### src/rtl/z80_io_bus_master_pkg.sv
// ---------------------------------------------------------------------------
// z80_bus_pkg
// Shared types and constants for the Z80 I/O bus master slice.
//   bus_state_t   : bus-cycle sequencer states (IDLE, T1, T2, TW, T3, RECOVER)
//   VDP_BASE_PORT : default I/O window base for the V9958 ports $98-$9B
//   port_addr()   : forms A7..A0 from a base and a 2-bit port offset
// ---------------------------------------------------------------------------
package z80_bus_pkg;

  typedef enum logic [2:0] {
    IDLE,
    T1,
    T2,
    TW,
    T3,
    RECOVER
  } bus_state_t;

  localparam logic [7:0] VDP_BASE_PORT = 8'h98;

  // The base is aligned to four ports, so OR-ing the offset in selects
  // one of the four VDP registers without carry into the upper bits.
  function automatic logic [7:0] port_addr(input logic [7:0] base,
                                           input logic [1:0] port);
    return base | {6'b000000, port};
  endfunction

endpackage

### src/rtl/z80_io_bus_master_if.sv
// ---------------------------------------------------------------------------
// z80_io_bus_master_if
// Bundles the command/response handshake and the Z80 CPU-side pins.
//   command : cmd_valid, cmd_ready, cmd_write, cmd_port[1:0], cmd_data[7:0]
//   response: rsp_valid, rsp_data[7:0], rsp_timeout, busy
//   Z80 bus : bus_addr[7:0], iorq_n, rd_n, wr_n, cd_out[7:0], cd_oe,
//             cd_in[7:0], wait_n, int_n, int_pending
// Modports:
//   master : the bus-cycle generator's view
//   slave  : the command source / bus target view (benches, host logic)
// ---------------------------------------------------------------------------
interface z80_io_bus_master_if;

  logic       cmd_valid;
  logic       cmd_ready;
  logic       cmd_write;
  logic [1:0] cmd_port;
  logic [7:0] cmd_data;

  logic       rsp_valid;
  logic [7:0] rsp_data;
  logic       rsp_timeout;
  logic       busy;

  logic [7:0] bus_addr;
  logic       iorq_n;
  logic       rd_n;
  logic       wr_n;
  logic [7:0] cd_out;
  logic       cd_oe;
  logic [7:0] cd_in;
  logic       wait_n;
  logic       int_n;
  logic       int_pending;

  modport master (
    input  cmd_valid, cmd_write, cmd_port, cmd_data,
    input  cd_in, wait_n, int_n,
    output cmd_ready, rsp_valid, rsp_data, rsp_timeout, busy,
    output bus_addr, iorq_n, rd_n, wr_n, cd_out, cd_oe, int_pending
  );

  modport slave (
    output cmd_valid, cmd_write, cmd_port, cmd_data,
    output cd_in, wait_n, int_n,
    input  cmd_ready, rsp_valid, rsp_data, rsp_timeout, busy,
    input  bus_addr, iorq_n, rd_n, wr_n, cd_out, cd_oe, int_pending
  );

endinterface

### src/rtl/z80_io_bus_master_sync_2ff.sv
// ---------------------------------------------------------------------------
// sync_2ff
// Two-flop synchroniser for a single asynchronous level.
//   clk_w     in  : destination clock
//   reset_n_w in  : asynchronous active-low reset, both flops load RESET_VAL
//   i_async   in  : asynchronous input level
//   o_sync    out : synchronised level, two clk_w cycles of latency
// ---------------------------------------------------------------------------
module sync_2ff #(
  parameter logic RESET_VAL = 1'b1
) (
  input  logic clk_w,
  input  logic reset_n_w,
  input  logic i_async,
  output logic o_sync
);

  logic r_meta;
  logic r_sync;

  always_ff @(posedge clk_w or negedge reset_n_w) begin
    if (!reset_n_w) begin
      r_meta <= RESET_VAL;
      r_sync <= RESET_VAL;
    end else begin
      r_meta <= i_async;
      r_sync <= r_meta;
    end
  end

  assign o_sync = r_sync;

endmodule

### src/rtl/z80_io_bus_master.sv
// ---------------------------------------------------------------------------
// z80_io_bus_master
// Turns single-beat commands into Z80-timed IN/OUT cycles on the VDP port
// window and synchronises the VDP interrupt back into the clk_w domain.
//   clk_w     in : master clock
//   reset_n_w in : asynchronous active-low reset (aborts any cycle at once)
//   bus       if : z80_io_bus_master_if.master (command, response, Z80 pins)
// Parameters:
//   TSTATE_CLKS  : clk_w cycles per Z80 T-state (>= 2)
//   BASE_PORT    : I/O base, address = BASE_PORT | cmd_port
//   MAX_WAITS    : extra TW states honoured before forced completion
//   RECOVER_CLKS : idle cycles with all strobes high between bus cycles (>= 1)
// Bus cycle: IDLE -> T1 -> T2 -> TW -> (TW)* -> T3 -> RECOVER -> IDLE.
// ---------------------------------------------------------------------------
module z80_io_bus_master
  import z80_bus_pkg::*;
#(
  parameter int         TSTATE_CLKS  = 8,
  parameter logic [7:0] BASE_PORT    = VDP_BASE_PORT,
  parameter int         MAX_WAITS    = 4,
  parameter int         RECOVER_CLKS = 4
) (
  input logic                 clk_w,
  input logic                 reset_n_w,
  z80_io_bus_master_if.master bus
);

  // One tick counter serves both the T-states and RECOVER, so it is sized
  // for whichever of the two is longer.
  localparam int TICK_MAX = (TSTATE_CLKS > RECOVER_CLKS) ? TSTATE_CLKS : RECOVER_CLKS;
  localparam int TICK_W   = $clog2(TICK_MAX) + 1;
  localparam int WAIT_W   = $clog2(MAX_WAITS + 1) + 1;

  localparam logic [TICK_W-1:0] T_LAST = TICK_W'(TSTATE_CLKS - 1);
  localparam logic [TICK_W-1:0] R_LAST = TICK_W'(RECOVER_CLKS - 1);
  localparam logic [WAIT_W-1:0] W_MAX  = WAIT_W'(MAX_WAITS);

  bus_state_t        r_state;
  logic [TICK_W-1:0] r_tick;
  logic [WAIT_W-1:0] r_wait_cnt;
  logic              r_write;
  logic              r_timeout;

  logic              r_cmd_ready;
  logic              r_busy;
  logic              r_rsp_valid;
  logic [7:0]        r_rsp_data;
  logic              r_rsp_timeout;
  logic [7:0]        r_bus_addr;
  logic              r_iorq_n;
  logic              r_rd_n;
  logic              r_wr_n;
  logic [7:0]        r_cd_out;
  logic              r_cd_oe;

  logic              w_wait_sync;
  logic              w_int_sync;
  logic              w_t_last;
  logic              w_r_last;

  sync_2ff #(.RESET_VAL(1'b1)) u_wait_sync (
    .clk_w     (clk_w),
    .reset_n_w (reset_n_w),
    .i_async   (bus.wait_n),
    .o_sync    (w_wait_sync)
  );

  sync_2ff #(.RESET_VAL(1'b1)) u_int_sync (
    .clk_w     (clk_w),
    .reset_n_w (reset_n_w),
    .i_async   (bus.int_n),
    .o_sync    (w_int_sync)
  );

  assign w_t_last = (r_tick == T_LAST);
  assign w_r_last = (r_tick == R_LAST);

  // Every pin is registered, so each output change appears on the first
  // cycle of the state it belongs to.
  always_ff @(posedge clk_w or negedge reset_n_w) begin
    if (!reset_n_w) begin
      r_state       <= IDLE;
      r_tick        <= '0;
      r_wait_cnt    <= '0;
      r_write       <= 1'b0;
      r_timeout     <= 1'b0;
      r_cmd_ready   <= 1'b0;
      r_busy        <= 1'b0;
      r_rsp_valid   <= 1'b0;
      r_rsp_data    <= 8'h00;
      r_rsp_timeout <= 1'b0;
      r_bus_addr    <= 8'h00;
      r_iorq_n      <= 1'b1;
      r_rd_n        <= 1'b1;
      r_wr_n        <= 1'b1;
      r_cd_out      <= 8'h00;
      r_cd_oe       <= 1'b0;
    end else begin
      r_rsp_valid   <= 1'b0;
      r_rsp_timeout <= 1'b0;
      case (r_state)
        IDLE: begin
          // cmd_ready comes up one cycle after reset or RECOVER, which
          // also makes it drop in the same edge that accepts a command.
          if (r_cmd_ready && bus.cmd_valid) begin
            r_cmd_ready <= 1'b0;
            r_busy      <= 1'b1;
            r_write     <= bus.cmd_write;
            r_wait_cnt  <= '0;
            r_timeout   <= 1'b0;
            r_tick      <= '0;
            r_bus_addr  <= port_addr(BASE_PORT, bus.cmd_port);
            r_cd_out    <= bus.cmd_write ? bus.cmd_data : 8'h00;
            r_cd_oe     <= bus.cmd_write;
            r_state     <= T1;
          end else begin
            r_cmd_ready <= 1'b1;
          end
        end
        T1: begin
          if (w_t_last) begin
            r_tick   <= '0;
            r_iorq_n <= 1'b0;
            r_rd_n   <= r_write;
            r_wr_n   <= ~r_write;
            r_state  <= T2;
          end else begin
            r_tick <= r_tick + TICK_W'(1);
          end
        end
        T2: begin
          if (w_t_last) begin
            r_tick  <= '0;
            r_state <= TW;
          end else begin
            r_tick <= r_tick + TICK_W'(1);
          end
        end
        TW: begin
          // WAIT_n is judged only at the end of each TW; once the extra
          // waits are used up the cycle completes and is flagged.
          if (w_t_last) begin
            r_tick <= '0;
            if (!w_wait_sync && (r_wait_cnt < W_MAX)) begin
              r_wait_cnt <= r_wait_cnt + WAIT_W'(1);
            end else begin
              r_timeout <= ~w_wait_sync;
              r_state   <= T3;
            end
          end else begin
            r_tick <= r_tick + TICK_W'(1);
          end
        end
        T3: begin
          if (w_t_last) begin
            r_tick        <= '0;
            r_iorq_n      <= 1'b1;
            r_rd_n        <= 1'b1;
            r_wr_n        <= 1'b1;
            r_rsp_valid   <= 1'b1;
            r_rsp_timeout <= r_timeout;
            r_rsp_data    <= r_write ? 8'h00 : bus.cd_in;
            r_state       <= RECOVER;
          end else begin
            r_tick <= r_tick + TICK_W'(1);
          end
        end
        RECOVER: begin
          // Write data is left on the bus for the first RECOVER cycle as
          // hold time after WR_n rises, then released.
          r_cd_oe <= 1'b0;
          if (w_r_last) begin
            r_tick      <= '0;
            r_busy      <= 1'b0;
            r_cmd_ready <= 1'b1;
            r_state     <= IDLE;
          end else begin
            r_tick <= r_tick + TICK_W'(1);
          end
        end
        default: begin
          r_state <= IDLE;
        end
      endcase
    end
  end

  assign bus.cmd_ready   = r_cmd_ready;
  assign bus.busy        = r_busy;
  assign bus.rsp_valid   = r_rsp_valid;
  assign bus.rsp_data    = r_rsp_data;
  assign bus.rsp_timeout = r_rsp_timeout;
  assign bus.bus_addr    = r_bus_addr;
  assign bus.iorq_n      = r_iorq_n;
  assign bus.rd_n        = r_rd_n;
  assign bus.wr_n        = r_wr_n;
  assign bus.cd_out      = r_cd_out;
  assign bus.cd_oe       = r_cd_oe;
  assign bus.int_pending = ~w_int_sync;

endmodule

### src/flat_wrapper.sv
// flat-port wrapper written by rule: the top's interface ports become plain ports
module z80_io_bus_master_flat import z80_bus_pkg::*;
#(
  parameter int         TSTATE_CLKS  = 8,
  parameter logic [7:0] BASE_PORT    = VDP_BASE_PORT,
  parameter int         MAX_WAITS    = 4,
  parameter int         RECOVER_CLKS = 4
)
  (clk_w, reset_n_w, bus_cmd_valid, bus_cmd_write, bus_cmd_port, bus_cmd_data, bus_cd_in, bus_wait_n, bus_int_n, bus_cmd_ready, bus_rsp_valid, bus_rsp_data, bus_rsp_timeout, bus_busy, bus_bus_addr, bus_iorq_n, bus_rd_n, bus_wr_n, bus_cd_out, bus_cd_oe, bus_int_pending);
  z80_io_bus_master_if bus_i ();
  input logic clk_w;
  input logic reset_n_w;
  input wire logic [$bits(bus_i.cmd_valid)-1:0] bus_cmd_valid;
  input wire logic [$bits(bus_i.cmd_write)-1:0] bus_cmd_write;
  input wire logic [$bits(bus_i.cmd_port)-1:0] bus_cmd_port;
  input wire logic [$bits(bus_i.cmd_data)-1:0] bus_cmd_data;
  input wire logic [$bits(bus_i.cd_in)-1:0] bus_cd_in;
  input wire logic [$bits(bus_i.wait_n)-1:0] bus_wait_n;
  input wire logic [$bits(bus_i.int_n)-1:0] bus_int_n;
  output wire logic [$bits(bus_i.cmd_ready)-1:0] bus_cmd_ready;
  output wire logic [$bits(bus_i.rsp_valid)-1:0] bus_rsp_valid;
  output wire logic [$bits(bus_i.rsp_data)-1:0] bus_rsp_data;
  output wire logic [$bits(bus_i.rsp_timeout)-1:0] bus_rsp_timeout;
  output wire logic [$bits(bus_i.busy)-1:0] bus_busy;
  output wire logic [$bits(bus_i.bus_addr)-1:0] bus_bus_addr;
  output wire logic [$bits(bus_i.iorq_n)-1:0] bus_iorq_n;
  output wire logic [$bits(bus_i.rd_n)-1:0] bus_rd_n;
  output wire logic [$bits(bus_i.wr_n)-1:0] bus_wr_n;
  output wire logic [$bits(bus_i.cd_out)-1:0] bus_cd_out;
  output wire logic [$bits(bus_i.cd_oe)-1:0] bus_cd_oe;
  output wire logic [$bits(bus_i.int_pending)-1:0] bus_int_pending;
  assign bus_i.cmd_valid = bus_cmd_valid;
  assign bus_i.cmd_write = bus_cmd_write;
  assign bus_i.cmd_port = bus_cmd_port;
  assign bus_i.cmd_data = bus_cmd_data;
  assign bus_i.cd_in = bus_cd_in;
  assign bus_i.wait_n = bus_wait_n;
  assign bus_i.int_n = bus_int_n;
  assign bus_cmd_ready = bus_i.cmd_ready;
  assign bus_rsp_valid = bus_i.rsp_valid;
  assign bus_rsp_data = bus_i.rsp_data;
  assign bus_rsp_timeout = bus_i.rsp_timeout;
  assign bus_busy = bus_i.busy;
  assign bus_bus_addr = bus_i.bus_addr;
  assign bus_iorq_n = bus_i.iorq_n;
  assign bus_rd_n = bus_i.rd_n;
  assign bus_wr_n = bus_i.wr_n;
  assign bus_cd_out = bus_i.cd_out;
  assign bus_cd_oe = bus_i.cd_oe;
  assign bus_int_pending = bus_i.int_pending;
  z80_io_bus_master #(.TSTATE_CLKS(TSTATE_CLKS), .BASE_PORT(BASE_PORT), .MAX_WAITS(MAX_WAITS), .RECOVER_CLKS(RECOVER_CLKS)) u_core (.clk_w(clk_w), .reset_n_w(reset_n_w), .bus(bus_i));
endmodule
### config.mk
export PLATFORM = asap7
export DESIGN_NAME = z80_io_bus_master_flat
export DESIGN_NICKNAME = d
export VERILOG_FILES = /design/src/rtl/z80_io_bus_master_pkg.sv /design/src/rtl/z80_io_bus_master_if.sv /design/src/rtl/z80_io_bus_master_sync_2ff.sv /design/src/rtl/z80_io_bus_master.sv /design/src/flat_wrapper.sv
export SDC_FILE = /design/constraint.sdc
export NUM_CORES = 1
export LEC_CHECK = 0
export BUFFER_PORTS_ARGS = -buffer_cell BUFx3_ASAP7_75t_R
export CAP_MARGIN = 20
export CORE_MARGIN = 3
export CORE_UTILIZATION = 49
export CORNER = WC
export DETAILED_ROUTE_END_ITERATION = 12
export GPL_ROUTABILITY_DRIVEN = 1
export PLACE_DENSITY = 0.77
export SYNTH_ARGS = -nofsm -noshare
export SYNTH_HDL_FRONTEND = slang
export SYNTH_SLANG_ARGS = --single-unit
### constraint.sdc
# times in ps, capacitances in fF
create_clock -name clk_w -period 350 [get_ports clk_w]
set_clock_uncertainty 10 [all_clocks]
set_input_delay 70 -clock clk_w [delete_from_list [all_inputs] [get_ports clk_w]]
set_output_delay 70 -clock clk_w [all_outputs]
set_load 2 [all_outputs]
==> qor.json, run 1 <==
{
  "finish": {
    "layout-area-overhead-vs-synth_pct": 43.0,
    "finish.utilization_pct": 73.2,
    "nets": 399,
    "total_inserted_antenna_cells": 0,
    "drive_gt1_share_pct": 43.6,
    "fin_cells": 434,
    "fillCellCount": 361,
    "layout.cell_area.non_filler_sq_um": 46.4
  },
  "flow_run": {
    "max_cap_violations": 0
  },
  "cts": {
    "clock_tree_root": "BUFx2_ASAP7_75t_R",
    "clk_transition_reported_paths_ps": 63,
    "tritoncts_num_sinks": 44,
    "cts_htree_levels": 2,
    "clkLatencyLatePin_ps": 85,
    "clock_path_buffers": 2,
    "tritoncts": "built",
    "numCtsBuffers": 5
  },
  "synth": {
    "synthesized_netlist_cell_count": 228,
    "adder_and_majority_gate_portion_of_the_synthesized_area_pct": 0,
    "asyncSetResetFlopFracSynth_pct": 100,
    "synth_seq_cells": 44,
    "share_of_synthesized_cell_area_in_and_or_nand_and_nor_gates_pct": 22.1,
    "main_combinational_cell_family_by_area_after_synthesis": "simple AND/OR/NAND/NOR gates",
    "synth.lib_cells_used.distinct": 29,
    "synth_seq_area_share_pct": 51.4,
    "avgSynthCellArea_sq_um": 0.142,
    "synth_warnings": 1,
    "primary_ff_master_synth": "DFFASRHQNx1_ASAP7_75t_R",
    "complex_gate_fraction_of_the_synthesized_area_pct": 14.4,
    "syn-cell-area_sq_um": 32.5,
    "yosys.area_share.xor_xnor_pct": 1.03
  },
  "sta": {
    "number_of_slew_limit_violations_in_the_final_report": 0,
    "finalHoldWorstSlack_ps": 9.08,
    "worst_slack_ps": -32.8,
    "final.min_clock_period_ps": 383,
    "finalSetupTns_ps": -591,
    "worst_pin_slew_ps": 176,
    "grt_setup_unrepaired": "yes",
    "setup_viol": 36,
    "finalHoldViolCount": 0,
    "fin_crit_sh_pct": 109,
    "relSlewSlack_pct": 45.0,
    "fmax_mhz": 2610
  },
  "power": {
    "peakVddDrop_uv": 3120,
    "pwr-share-comb_pct": 56.2,
    "cellInternalPower_mw": 0.316,
    "netSwitchingFraction_pct": 37.3,
    "power.leakage_nw": 603,
    "clock_power_share_pct": 13.9,
    "switching_pwr_mw": 0.189,
    "p_seq_share_pct": 29.9,
    "pwr_density_cell_mw_per_mm2": 10900
  },
  "setup_path": {
    "cp_cell_sequence": "BUFx3 > NAND3x2 > AO21x2 > OA211x2 > AND4x1 > AO21x2",
    "critical_path.most_common_cell": "AO21x2_ASAP7_75t_R",
    "worst-endpoint-required_ps": 397,
    "crit_slowest_cell": "DFFASRHQNx1_ASAP7_75t_R",
    "timing.critical_path.arrival_ps": 430,
    "worst_path_max_stage_delay_ps": 112,
    "critPathCaptureType": "flip-flop",
    "crit_path_start_kind": "flip-flop",
    "category_of_the_most_critical_setup_path": "flip-flop to flip-flop",
    "crit_path_max_fanout": 6
  },
  "outcome": {
    "status": "complete, but fails checks",
    "failed_checks": "setup timing"
  },
  "placed_design": {
    "placed_area_sq_um": 42.0,
    "io_buf_count": 53,
    "detailedPlacementHpwl_um": 575,
    "gpl.final_weighted_congestion": 0.536,
    "placed_cells": 400
  },
  "routing": {
    "avgRoutedWirePerCell_um": 1.76,
    "drt_pass1_iterations": 4,
    "vias": 2446,
    "totalWireLength_um": 764,
    "antenna_left": 0,
    "drt_iter0_markers": 48,
    "detail_route.vias_per_cell": 5.64,
    "route.detailed.drc": 0
  },
  "global_routing": {
    "grt_first_pass_wirelength_um": 1200,
    "grt.total_usage_pct": 4.67,
    "grt_max_degree": 36,
    "globalRoute.totalOverflow": 0,
    "first_global_vias": 2389
  },
  "die": {
    "design.portCount": 57,
    "std_cell_rows": 29,
    "die_area_sq_um": 200,
    "die_outline_height_um": 14.1,
    "floorplan.die.width_um": 14.1,
    "design.core.area_sq_um": 63.4,
    "initial_core_util_pct": 51.2
  },
  "hold_path": {
    "min_path_type": "primary input to asynchronous set/reset pin"
  }
}
[power by group through the flow]
stage / combinational [mW] / clock (mW) / sequential (mW)
floorplan: 0.181 / 0 / 0.154
global placement: 0.247 / 0 / 0.155
detailed placement: 0.250 / 0 / 0.156
CTS: 0.270 / 0.0710 / 0.152
global route: 0.299 / 0.0758 / 0.154
finish: 0.284 / 0.0703 / 0.151
[worst max-delay path, delay by kind of cell (launching register included)]
kind            cells  cell delay (ps)
compound gates      3              121
buf+inv             1               44
flops               1              112
simple gates        2               70
[per-stage QoR]
| step | setup slack, ps | total power, mW |
|---|---|---|
| 3_5_place_dp | -44.2 | 0.406 |
| 5_1_grt | -43.3 | 0.528 |
| 4_1_cts | -26.8 | 0.493 |
| 3_3_place_gp | -37.0 | 0.402 |
| 6_report | -32.8 | 0.506 |
| 2_1_floorplan | -50.1 | 0.335 |
[per-layer routing]
| layer | GRT usage [%] | wire [um] | part of all wire (%) |
|---|---|---|---|
| M2 | 9.41 | 268 | 35 |
| M3 | 9.14 | 356 | 47 |
| M4 | 2.03 | 80 | 10 |
| M5 | 2.29 | 59 | 7.7 |
| M6 | 0 | 0 | 0 |
| M7 | 0 | 0 | 0 |
[synth_stat cells (6+ instances only)]
| master | count | area (sq um) |
|---|---|---|
| INVx1_ASAP7_75t_R | 39 | 1.71 |
| AO21x1_ASAP7_75t_R | 20 | 1.75 |
| OAI21x1_ASAP7_75t_R | 6 | 0.700 |
| DFFASRHQNx1_ASAP7_75t_R | 44 | 16.7 |
| NAND2x1_ASAP7_75t_R | 6 | 0.525 |
| OR2x2_ASAP7_75t_R | 9 | 0.787 |
| AND2x2_ASAP7_75t_R | 10 | 0.875 |
| NOR2x1_ASAP7_75t_R | 14 | 1.22 |
| AND3x1_ASAP7_75t_R | 25 | 2.19 |
| BUFx2_ASAP7_75t_R | 9 | 0.656 |
[state kept, by name (all words and copies together) (netlist names), 3 cells and up]
signal,cells
u_core.bus.cd_out,8
u_core.bus.rsp_data,8
u_core.r_tick,4
u_core.r_wait_cnt,4
u_core.bus.bus_addr,3
u_core.r_state,3
[final timing paths]
kind,startpoint,to,slack (ps),cells past startpoint
hold reg to reg,u_core.u_wait_sync.r_meta,u_core.u_wait_sync.o_sync,56,1
max in group asynchronous,reset_n_w,u_core.r_wait_cnt[0],184,3
setup reg to reg,u_core.r_state[2],u_core.r_state[1],-33,6
setup / recovery,u_core.r_state[2],u_core.r_state[1],-33,6
hold / removal,reset_n_w,u_core.bus.cd_out[0],9,2
min in group clk_w,bus_cmd_data[2],u_core.bus.cd_out[2],10,3
[cell type report]
type | instances | area [sq um] | area share, %
tie cells | 47 | 2.06 | 4.43
clock buffers | 7 | 0.773 | 1.66
well taps | 58 | 1.69 | 3.64
flip-flops and latches | 44 | 16.7 | 35.9
multi-input cells | 125 | 12.8 | 27.5
clock inverters | 1 | 0.102 | 0.220
inverters | 40 | 1.79 | 3.86
repair buffers | 112 | 10.5 | 22.7
[cells in the final DEF, fill, tap and decap left out, types with 6 or more instances in the layout]
master                   instances
AND2x2_ASAP7_75t_R               7
AND3x1_ASAP7_75t_R              23
AO21x1_ASAP7_75t_R              20
BUFx2_ASAP7_75t_R               36
BUFx3_ASAP7_75t_R               64
BUFx6f_ASAP7_75t_R              14
DFFASRHQNx1_ASAP7_75t_R         44
INVx1_ASAP7_75t_R               37
NOR2x1_ASAP7_75t_R              13
OAI21x1_ASAP7_75t_R              6
OR2x2_ASAP7_75t_R                9
TIEHIx1_ASAP7_75t_R             44
[repair_timing]
| action | 4_1_cts | 5_1_grt |
|---|---|---|
| setup buffers | 13 | 5 |
| gates cloned | 2 | 1 |
| hold buffers | 5 | 0 |
| endpoints found under the hold margin | 29 | 0 |
| resized for setup | 30 | 13 |
| pin swaps | 29 | 8 |
| setup endpoints to repair | 38 | 42 |
[cell families (layout without fill, tap and decap cells)]
kind of cell           Yosys count  in the layout
AO/OA/AOI/OAI                   46             46
XOR/XNOR                         2              2
other                            2             47
flip-flops                      44             44
buffers and inverters           57            160
AND/OR/NAND/NOR                 77             77
No activity file was read; power rests on OpenSTA's default activity.
==> run 2: changes to the inputs <==
Settings changed: CORE_MARGIN 3 to 1, CORE_UTILIZATION 49 to 50, PLACE_DENSITY 0.77 to 0.75.
Clock period 350 ps to 375 ps, I/O delays scaled along.
==> run 2 against run 1 <==
Compared with the run above: the flow still finishes with violations (setup timing); combinational power is 14% lower; largest cell class unchanged; hold slack better by 0.88 ps; first-iteration DRC count is 35% lower; sequential power is 7% lower; cell count is 3.2% lower; setup slack better by 29 ps.
==> qor.json, run 2 (synthesis results as in run 1) <==
{
  "finish": {
    "fillCellCount": 379,
    "layout-area-overhead-vs-synth_pct": 34.6,
    "most_used_cells_in_the_layout_excluding_fill_and_tap_cells": "BUFx3_ASAP7_75t_R (57), DFFASRHQNx1_ASAP7_75t_R (44), TIEHIx1_ASAP7_75t_R (44)",
    "fin_cells": 420,
    "drive_gt1_share_pct": 40.6,
    "total_inserted_antenna_cells": 0,
    "layout.cells.most_common": "BUFx3_ASAP7_75t_R",
    "nets": 385
  },
  "routing": {
    "detail_route.vias_per_cell": 5.65,
    "route.detailed.drc": 0,
    "antenna_left": 0,
    "totalWireLength_um": 594,
    "avgRoutedWirePerCell_um": 1.41,
    "drt_pass1_iterations": 3,
    "drt_iter0_markers": 31,
    "vias": 2375
  },
  "setup_path": {
    "timing.critical_path.arrival_ps": 427,
    "crit_path_start_kind": "flip-flop",
    "crit_path_max_fanout": 6,
    "critPathCaptureType": "flip-flop",
    "category_of_the_most_critical_setup_path": "flip-flop to flip-flop",
    "worst-endpoint-required_ps": 423
  },
  "power": {
    "power.leakage_nw": 511,
    "pwr_density_cell_mw_per_mm2": 9980,
    "peakVddDrop_uv": 3230
  },
  "cts": {
    "clkLatencyLatePin_ps": 85,
    "clock_tree_root": "BUFx2_ASAP7_75t_R",
    "clk_transition_reported_paths_ps": 68,
    "tritoncts": "built",
    "cts_htree_levels": 2,
    "tritoncts_num_sinks": 44,
    "numCtsBuffers": 5,
    "clock_path_buffers": 2
  },
  "placed_design": {
    "detailedPlacementHpwl_um": 444,
    "gpl.final_weighted_congestion": 0.545,
    "placed_cells": 388,
    "io_buf_count": 53
  },
  "hold_path": {
    "min_path_type": "primary input to asynchronous set/reset pin"
  },
  "die": {
    "std_cell_rows": 29,
    "design.core.area_sq_um": 62.6,
    "floorplan.die.width_um": 10.1,
    "die_outline_height_um": 10.1,
    "die_area_sq_um": 101,
    "design.portCount": 57,
    "initial_core_util_pct": 51.9
  },
  "global_routing": {
    "first_global_vias": 2308,
    "grt.total_usage_pct": 7.54,
    "globalRoute.totalOverflow": 0,
    "grt_max_degree": 32,
    "grt_first_pass_wirelength_um": 992
  },
  "sta": {
    "worst_pin_slew_ps": 156,
    "grt_setup_unrepaired": "yes",
    "number_of_slew_limit_violations_in_the_final_report": 0,
    "fin_crit_sh_pct": 101,
    "finalHoldWorstSlack_ps": 9.97,
    "setup_viol": 1,
    "fmax_mhz": 2640,
    "finalHoldViolCount": 0,
    "relSlewSlack_pct": 51.2,
    "final.min_clock_period_ps": 379,
    "worst_slack_ps": -3.83
  },
  "flow_run": {
    "max_cap_violations": 0
  },
  "outcome": {
    "failed_checks": "setup timing",
    "status": "complete, but fails checks"
  }
}
## run 2: worst max-delay path: stages, from the launching register on
cell and delay (ps):
DFFASRHQNx1_ASAP7_75t_R 109, BUFx6f_ASAP7_75t_R 40, NAND3x2_ASAP7_75t_R 19, AO21x2_ASAP7_75t_R 36, OA211x2_ASAP7_75t_R 60, AND4x1_ASAP7_75t_R 50, AO21x2_ASAP7_75t_R 25
## run 2: what timing repair did
item | CTS | global route
gates cloned | 1 | 1
setup buffers | 12 | 5
endpoints found under the setup margin | 27 | 30
gates resized for setup | 4 | 11
pin swaps | 4 | 10
hold endpoints to repair | 25 | 0
hold buffers | 5 | 0
## run 2: layer usage
layer / up-vias / track usage [%] / wire length, um
M7: - / 0 / 0
M6: 0 / 0 / 0
M5: 0 / 3.55 / 40
M4: 39 / 2.68 / 55
M3: 120 / 15.1 / 292
M2: 1281 / 15.7 / 205
M1: 935 / - / -
## run 2: metrics by stage
stage | instance area, sq um | setup TNS, ps | util, % | total power, mW | worst slack [ps]
floorplan | 34.4 | -121 | - | 0.313 | -25.3
global placement | 40.9 | -12.5 | 65.4 | 0.364 | -4.28
detailed placement | 40.9 | -81.9 | 65.4 | 0.367 | -10.0
CTS | 43.0 | -1.03 | 68.7 | 0.427 | -1.03
global route | 43.7 | -109 | 69.8 | 0.454 | -10.6
finish | 43.7 | -3.83 | 69.8 | 0.436 | -3.83
## run 2: worst paths after layout
| check | startpoint | to | slack, ps | cells after the start |
|---|---|---|---|---|
| max in group asynchronous | reset_n_w | u_core.bus.rsp_data[7] | 213 | 3 |
| worst min register to register | u_core.u_int_sync.r_meta | u_core.u_int_sync.o_sync | 55 | 1 |
| worst max register to register | u_core.r_state[2] | u_core.r_state[1] | -4 | 6 |
| worst max-delay path | u_core.r_state[2] | u_core.r_state[1] | -4 | 6 |
| worst min-delay path | reset_n_w | u_core.r_tick[1] | 10 | 2 |
| min in group clk_w | bus_cmd_data[0] | u_core.bus.cd_out[0] | 13 | 3 |
## run 2: report_power, final
part	switching [mW]	leakage, nW	internal, mW
clock network	0.0375	9.31	0.0147
registers	0.0170	91.2	0.124
logic	0.115	411	0.128
## run 2: cell type report
type	count	area [sq um]	share of cell area, %
clock buffer	5	0.365	0.834
inverter	40	1.79	4.10
tie	47	2.06	4.70
multi-input combinational	125	12.3	28.1
sequential	44	16.7	38.2
timing repair buffer	98	8.56	19.6
tap	58	1.69	3.87
clock inverter	3	0.277	0.634
